[config.mk]
export PLATFORM = asap7
export DESIGN_NAME = sdfp_integrator_chain_flat
export DESIGN_NICKNAME = d
export VERILOG_FILES = /design/src/rtl/sdfp_integrator_chain_if.sv /design/src/rtl/sdfp_integrator_chain.sv /design/src/flat_wrapper.sv
export SDC_FILE = /design/constraint.sdc
export NUM_CORES = 1
export LEC_CHECK = 0
export BUFFER_PORTS_ARGS = -buffer_cell BUFx4_ASAP7_75t_R
export CAP_MARGIN = 30
export CORE_UTILIZATION = 35
export CORNER = TC
export CTS_CLUSTER_SIZE = 14
export DETAILED_ROUTE_END_ITERATION = 6
export PLACE_DENSITY = 0.62
export SLEW_MARGIN = 20
export SYNTH_ARGS = -nofsm -noshare
export SYNTH_HDL_FRONTEND = slang
export SYNTH_SLANG_ARGS = --single-unit
[constraint.sdc]
# times in ps, capacitances in fF
create_clock -name clk_i -period 693 [get_ports clk_i]
set_clock_uncertainty 20 [all_clocks]
set_input_delay 34.65 -clock clk_i [delete_from_list [all_inputs] [get_ports clk_i]]
set_output_delay 34.65 -clock clk_i [all_outputs]
set_load 5 [all_outputs]
[src/rtl/sdfp_integrator_chain_if.sv]
// rtl/sdfp_integrator_chain_if.sv - sample/feedback bus of the SDFP loop-filter integrator chain
// The driver side is the master; the integrator chain is the slave.
interface sdfp_integrator_chain_if #(
  parameter int BW    = 24,
  parameter int ORDER = 4
);
  logic              in_valid;
  logic [BW-1:0]     in_data;
  logic [BW-1:0]     fb;
  logic              clear;
  logic              ovf_clr;
  logic              out_valid;
  logic [BW-1:0]     out_data;
  logic [ORDER-1:0]  ovf;

  modport master (
    output in_valid, in_data, fb, clear, ovf_clr,
    input  out_valid, out_data, ovf
  );

  modport slave (
    input  in_valid, in_data, fb, clear, ovf_clr,
    output out_valid, out_data, ovf
  );
endinterface

[src/rtl/sdfp_integrator_chain.sv]
// rtl/sdfp_integrator_chain.sv - cascade of ORDER signed integrators with saturate/wrap and sticky overflow
// Every stage adds its predecessor's registered value and subtracts the shared quantiser feedback.
module sdfp_integrator_chain #(
  parameter int BW    = 24,
  parameter int ORDER = 4,
  parameter int SAT   = 1
) (
  input  logic                 clk_i,
  input  logic                 rst_ni,
  sdfp_integrator_chain_if.slave bus
);

  localparam int EW = BW + 2;
  localparam logic signed [EW-1:0] MAX_V = {3'b000, {(BW-1){1'b1}}};
  localparam logic signed [EW-1:0] MIN_V = {3'b111, {(BW-1){1'b0}}};

  logic [BW-1:0]          acc_q  [ORDER];
  logic [BW-1:0]          acc_d  [ORDER];
  logic [BW-1:0]          prev_w [ORDER];
  logic signed [EW-1:0]   sum_w  [ORDER];
  logic [ORDER-1:0]       hit_w;
  logic [ORDER-1:0]       ovf_q;
  logic                   out_valid_q;
  logic                   upd_w;

  function automatic logic signed [EW-1:0] sext(input logic [BW-1:0] x);
    return {{2{x[BW-1]}}, x};
  endfunction

  assign upd_w = bus.in_valid & ~bus.clear;

  always_comb begin
    hit_w = '0;
    prev_w[0] = bus.in_data;
    for (int k = 1; k < ORDER; k++) prev_w[k] = acc_q[k-1];
    for (int k = 0; k < ORDER; k++) begin
      // BW+2 bits hold the sum of three BW-bit operands exactly
      sum_w[k] = sext(acc_q[k]) + sext(prev_w[k]) - sext(bus.fb);
      hit_w[k] = (sum_w[k] > MAX_V) || (sum_w[k] < MIN_V);
      if ((SAT != 0) && (sum_w[k] > MAX_V)) begin
        acc_d[k] = MAX_V[BW-1:0];
      end else if ((SAT != 0) && (sum_w[k] < MIN_V)) begin
        acc_d[k] = MIN_V[BW-1:0];
      end else begin
        acc_d[k] = sum_w[k][BW-1:0];
      end
    end
  end

  always_ff @(posedge clk_i or negedge rst_ni) begin
    if (!rst_ni) begin
      for (int k = 0; k < ORDER; k++) acc_q[k] <= '0;
      ovf_q       <= '0;
      out_valid_q <= 1'b0;
    end else begin
      out_valid_q <= upd_w;
      if (bus.clear) begin
        for (int k = 0; k < ORDER; k++) acc_q[k] <= '0;
      end else if (bus.in_valid) begin
        for (int k = 0; k < ORDER; k++) acc_q[k] <= acc_d[k];
      end
      // a fresh overflow in the clearing cycle wins over ovf_clr
      ovf_q <= (bus.ovf_clr ? '0 : ovf_q) | (upd_w ? hit_w : '0);
    end
  end

  assign bus.out_valid = out_valid_q;
  assign bus.out_data  = acc_q[ORDER-1];
  assign bus.ovf       = ovf_q;

endmodule

[src/flat_wrapper.sv]
// flat-port wrapper written by rule: the top's interface ports become plain ports
module sdfp_integrator_chain_flat 
#(
  parameter int BW    = 24,
  parameter int ORDER = 4,
  parameter int SAT   = 1
)
  (clk_i, rst_ni, bus_in_valid, bus_in_data, bus_fb, bus_clear, bus_ovf_clr, bus_out_valid, bus_out_data, bus_ovf);
  sdfp_integrator_chain_if #(.BW(BW), .ORDER(ORDER)) bus_i ();
  input  logic clk_i;
  input  logic rst_ni;
  input wire logic [$bits(bus_i.in_valid)-1:0] bus_in_valid;
  input wire logic [$bits(bus_i.in_data)-1:0] bus_in_data;
  input wire logic [$bits(bus_i.fb)-1:0] bus_fb;
  input wire logic [$bits(bus_i.clear)-1:0] bus_clear;
  input wire logic [$bits(bus_i.ovf_clr)-1:0] bus_ovf_clr;
  output wire logic [$bits(bus_i.out_valid)-1:0] bus_out_valid;
  output wire logic [$bits(bus_i.out_data)-1:0] bus_out_data;
  output wire logic [$bits(bus_i.ovf)-1:0] bus_ovf;
  assign bus_i.in_valid = bus_in_valid;
  assign bus_i.in_data = bus_in_data;
  assign bus_i.fb = bus_fb;
  assign bus_i.clear = bus_clear;
  assign bus_i.ovf_clr = bus_ovf_clr;
  assign bus_out_valid = bus_i.out_valid;
  assign bus_out_data = bus_i.out_data;
  assign bus_ovf = bus_i.ovf;
  sdfp_integrator_chain #(.BW(BW), .ORDER(ORDER), .SAT(SAT)) u_core (.clk_i(clk_i), .rst_ni(rst_ni), .bus(bus_i));
endmodule
==> reports/metrics.yaml, run 1 <==
wl_m2_um: 1450
final_max_slew_viol_count: 0
antennaDiodeCount: 0
die_h_um: 23.8
root_buffer: "BUFx8"
antenna_left: 0
fillCellCount: 2277
syn_to_final_growth_pct: 9.65
drt_pass1_iterations: 4
drc_errors: 0
cp.arrival_ps: 669
routed_wl_um: 3720
postCtsSetupRepairBufs: 0
ios: 82
slew-limit-headroom_pct: 28.3
grt_max_degree: 64
setup-violations-final: 0
worstPathRequired_ps: 713
die-area_um2: 569
crit_path_end_kind: "register"
cts.repair.resized: 0
synth_flop_cell: "DFFASRHQNx1"
place.gp.congestion: 0.580
core_area_um2: 471
fin_crit_ps: 649
num_rows: 80
cts_hold_buf: 4
vias_per_cell: 7.64
cts_tree: "built"
clk_pin_slew_ps: 20
wl_per_cell_um: 2.44
via_count: 11600
first_iter_violations: 318
nets: 1506
worstMarginPinSlew_ps: 230
multiInputGateArea_um2: 118
hold_viol: 0
die_width_um: 23.8
grt_pass1_vias: 10700
fmaxAchievable_mhz: 1540
yosysSeqAreaShare_pct: 22.9
fin_crit_sh_pct: 93.6
rsz0062_at_grt: "no"
crit_path_max_fanout: 13
final_core_util_pct: 38.9
grt_pass1_wl_um: 5780
cts.sinks: 101
synth_top_area_share_pct: 22.9
min-delay-path-class: "primary input to asynchronous set/reset pin"
crit_type: "register to register"
seqCellArea_um2: 38.3
synthCells: 1214
tns_ps: 0
dr_wl_m3_um: 1910
yosysUniqueCellTypes: 39
maxCapViolations: 0
htree_num_levels: 3
grt.overflow.total: 0
status: "completed"
synth_area_leader_cell: "DFFASRHQNx1"
async_flop_share_pct: 100
drive_above_1_share_pct: 41.7
grt_util_all_layers_pct: 7.99
synth_area_leaders: "DFFASRHQNx1, XOR2x2, FAx1"
crit_path_start_kind: "register"
yosysWarnings: 1
syn_avg_cell_area_um2: 0.138
clockBufferDepth: 2
dpl.hpwl_um: 2990
insertion_delay_ps: 59
start_util_pct: 35.5
cts_buffers: 9
route.m4.wl_um: 289
synth_area_um2: 167
port_buffers: 81
ys_ff_latch: 101
==> metal layers <==
layer,vias to the layer above,share of wire (%),GRT usage [%]
M5,0,1.8,1.24
M6,0,0,0
M7,-,0,0
M4,63,7.8,1.52
M2,6849,39,18.8
M1,4127,-,-
M3,595,51,17.1
==> critical path, cell delays in order (launching register included) <==
cell and delay, ps:
DFFASRHQNx1 80, FAx1 77, INVx1 22, FAx1 35, FAx1 42, INVx1 22
AO221x1 35, AO32x1 42, AO31x2 27, OA211x2 35, XOR2x2 39, MAJx2 27
NAND2x1 10, AND2x2 26, NOR2x1 45, AO221x1 39
==> cell usage after synthesis (all sizes together) (14+ instances only) <==
master       n
OA211       40
NAND2       38
AND4        14
OR2         16
MAJ         73
NOR2        18
AO221       78
AND2       119
OAI21       17
XNOR2       46
DFFASRHQN  101
AOI221      14
AO21       101
INV        152
BUF         60
AND3        25
FA          95
OA21        20
XOR2       139
==> kinds of logic (layout without fill, tap and decap cells) <==
logic type               count (synthesis)  after routing  share of synthesized area [%]
buffers and inverters                  212            260                           6.74
AO/OA/AOI/OAI                          302            302                           22.1
AND/OR/NAND/NOR                        245            245                           13.1
other                                    1            101                         0.0262
XOR/XNOR                               185            185                           17.8
adder cells (fa/ha/maj)                168            168                           17.3
flip-flops                             101            101                           22.9
==> final cells by class <==
| class | instances | area share, % |
|---|---|---|
| Multi-Input combinational cell | 900 | 64.1 |
| Tie cell | 101 | 2.41 |
| Tap cell | 160 | 2.55 |
| Timing Repair Buffer | 93 | 5.05 |
| Inverter | 152 | 3.63 |
| Clock buffer | 15 | 1.34 |
| Sequential cell | 101 | 20.9 |
==> worst paths after layout <==
path                              startpoint                endpoint  slack [ps]  cells past startpoint
setup / recovery            u_core.acc_q[25]  u_core.bus.out_data[5]          44                     15
hold / removal                        rst_ni  u_core.bus.out_data[2]          10                      3
setup reg to reg            u_core.acc_q[25]  u_core.bus.out_data[5]          44                     15
hold reg to reg            u_core.bus.ovf[1]       u_core.bus.ovf[1]          36                      1
max in group asynchronous             rst_ni        u_core.acc_q[69]         502                      4
min in group clk_i               bus_ovf_clr       u_core.bus.ovf[0]          12                      4
==> placed cells by master, fill, tap and decap left out, types with 40 or more instances in the layout <==
cell / instances
AND2x2: 118
OA211x2: 40
TIEHIx1: 101
INVx1: 152
MAJx2: 73
BUFx4: 81
AO21x1: 98
DFFASRHQNx1: 101
AO221x1: 78
XNOR2x2: 42
XOR2x2: 138
FAx1: 95
==> sequential cells by signal, indices dropped and copies added, names as in the netlist <==
name,flops
u_core.acc_q,72
u_core.bus.out_data,24
u_core.bus.ovf,4
u_core.bus.out_valid,1
==> stage by stage <==
step	std cells	instance area, um^2	hold WS [ps]	setup WS [ps]
after floorplan	1314	171	-6.51	96.3
after global placement	1502	180	36.8	58.9
after detailed placement	1502	180	37.0	50.5
after CTS	1521	183	0.662	49.9
after global routing	1522	183	11.3	17.5
final	1522	183	10.5	44.2
Power of run 1 is left out: the tool's default activity adds up to more than one toggle a clock period on the data nets, which glitch-free logic cannot reach.
==> run 2, diff against run 1 <==
HOLD_SLACK_MARGIN = 8.0   (was not set)
PLACE_DENSITY = 0.58   (was 0.62)
==> run 2 against run 1 <==
Effect of this change:
- worst setup slack worse by 0.73 ps
- design area up 0.31%
- core utilization rose by 0.12 points
- sequential cell count is the same
- critical endpoint is now u_core.bus.out_data[4]
==> reports/metrics.yaml, run 2 (same netlist as run 1, synthesis figures left out) <==
seqCellArea_um2: 38.3
die-area_um2: 569
route.m4.wl_um: 265
htree_num_levels: 3
grt_pass1_wl_um: 5780
postCtsSetupRepairBufs: 0
core_area_um2: 471
slew-limit-headroom_pct: 36.0
cts_buffers: 9
num_rows: 80
wl_m2_um: 1520
regMostFlops: "u_core.acc_q"
fmaxAchievable_mhz: 1540
worstMarginPinSlew_ps: 205
worstSetupEndpoint: "u_core.bus.out_data[4]"
cp.arrival_ps: 669
tns_ps: 0
dp_cells: 1505
dpl.hpwl_um: 3020
syn_to_final_growth_pct: 9.99
r2r-end: "u_core.bus.out_data[4]"
critPathLaunch: "u_core.acc_q[25]"
min-delay-path-class: "primary input to register"
place.gp.congestion: 0.576
antenna_left: 0
hold_viol: 0
crit_path_start_kind: "register"
setup-violations-final: 0
post_layout_nonfiller_instances: 1527
via_count: 11700
largest_reg_flops: 72
crit_type: "register to register"
routed_wl_um: 3760
ff2ff_setup_slack_ps: 43
fillCellCount: 2277
grt_max_degree: 61
final_max_slew_viol_count: 0
fin_crit_sh_pct: 93.7
wl_per_cell_um: 2.46
crit_path_max_fanout: 13
grt_pass1_vias: 10600
fin_crit_ps: 650
final_common_cell: "INVx1"
clk_pin_slew_ps: 20
nets: 1510
die_width_um: 23.8
r2r-start: "u_core.acc_q[25]"
root_buffer: "BUFx8"
ios: 82
cts_hold_buf: 6
first_iter_violations: 410
drt_pass1_iterations: 4
clockBufferDepth: 2
vias_per_cell: 7.69
multiInputGateArea_um2: 118
crit_path_end_kind: "register"
die_h_um: 23.8
rsz0062_at_grt: "no"
dr_wl_m3_um: 1920
antennaDiodeCount: 0
start_util_pct: 35.5
drive_above_1_share_pct: 41.9
layout_common_cells: "INVx1, XOR2x2, AND2x2, DFFASRHQNx1, TIEHIx1"
cts.repair.resized: 0
insertion_delay_ps: 59
worstPathRequired_ps: 713
status: "completed"
port_buffers: 81
grt_util_all_layers_pct: 8.03
drc_errors: 0
r2r_cells: 15
maxCapViolations: 0
cts.sinks: 101
cts_tree: "built"
top_layer_used: "M5"
grt.overflow.total: 0
run 2: metrics by stage:
step / worst slack (ps) / hold slack, ps / utilization [%] / cell area [um^2]
floorplan: 96.3 / -6.51 / - / 171
global placement: 60.3 / 36.7 / 38.4 / 181
detailed placement: 49.8 / 37.0 / 38.4 / 181
CTS: 50.7 / 9.67 / 39.0 / 184
global route: 17.4 / 11.0 / 39.0 / 184
finish: 43.4 / 11.0 / 39.0 / 184
run 2: worst min path at each step:
stage / from / to / slack (ps) / cells past startpoint
after floorplan: rst_ni / u_core.acc_q[24] / -7 / 0
after global placement: u_core.bus.ovf[2] / u_core.bus.ovf[2] / 37 / 1
after detailed placement: u_core.bus.ovf[1] / u_core.bus.ovf[1] / 37 / 1
after CTS: bus_ovf_clr / u_core.bus.ovf[0] / 10 / 4
after global routing: bus_ovf_clr / u_core.bus.ovf[2] / 11 / 4
final: bus_ovf_clr / u_core.bus.ovf[0] / 11 / 4
run 2: area by class of cell:
class | count | share of cell area [%]
Multi-Input combinational cell | 900 | 63.9
Sequential cell | 101 | 20.8
Timing Repair Buffer | 97 | 5.24
Inverter | 152 | 3.62
Tap cell | 160 | 2.54
Tie cell | 101 | 2.40
Clock buffer | 14 | 1.35
Clock inverter | 2 | 0.0793
run 2: per-layer routing:
metal	global-route usage (%)	vias up
M7	0	-
M6	0	0
M5	1.09	0
M4	1.74	57
M3	16.9	572
M2	19.2	6971
M1	-	4137
run 2: worst max-delay path, stage by stage (launching register included):
cell         delay, ps
DFFASRHQNx1         80
FAx1                77
INVx1               22
FAx1                34
FAx1                40
INVx1               21
AO221x1             34
AO32x1              43
AO31x2              28
OA211x2             37
XOR2x2              40
MAJx2               27
NAND2x1             10
AND2x2              26
NOR2x1              46
AO221x1             39
Power of run 2 is left out for the same reason.
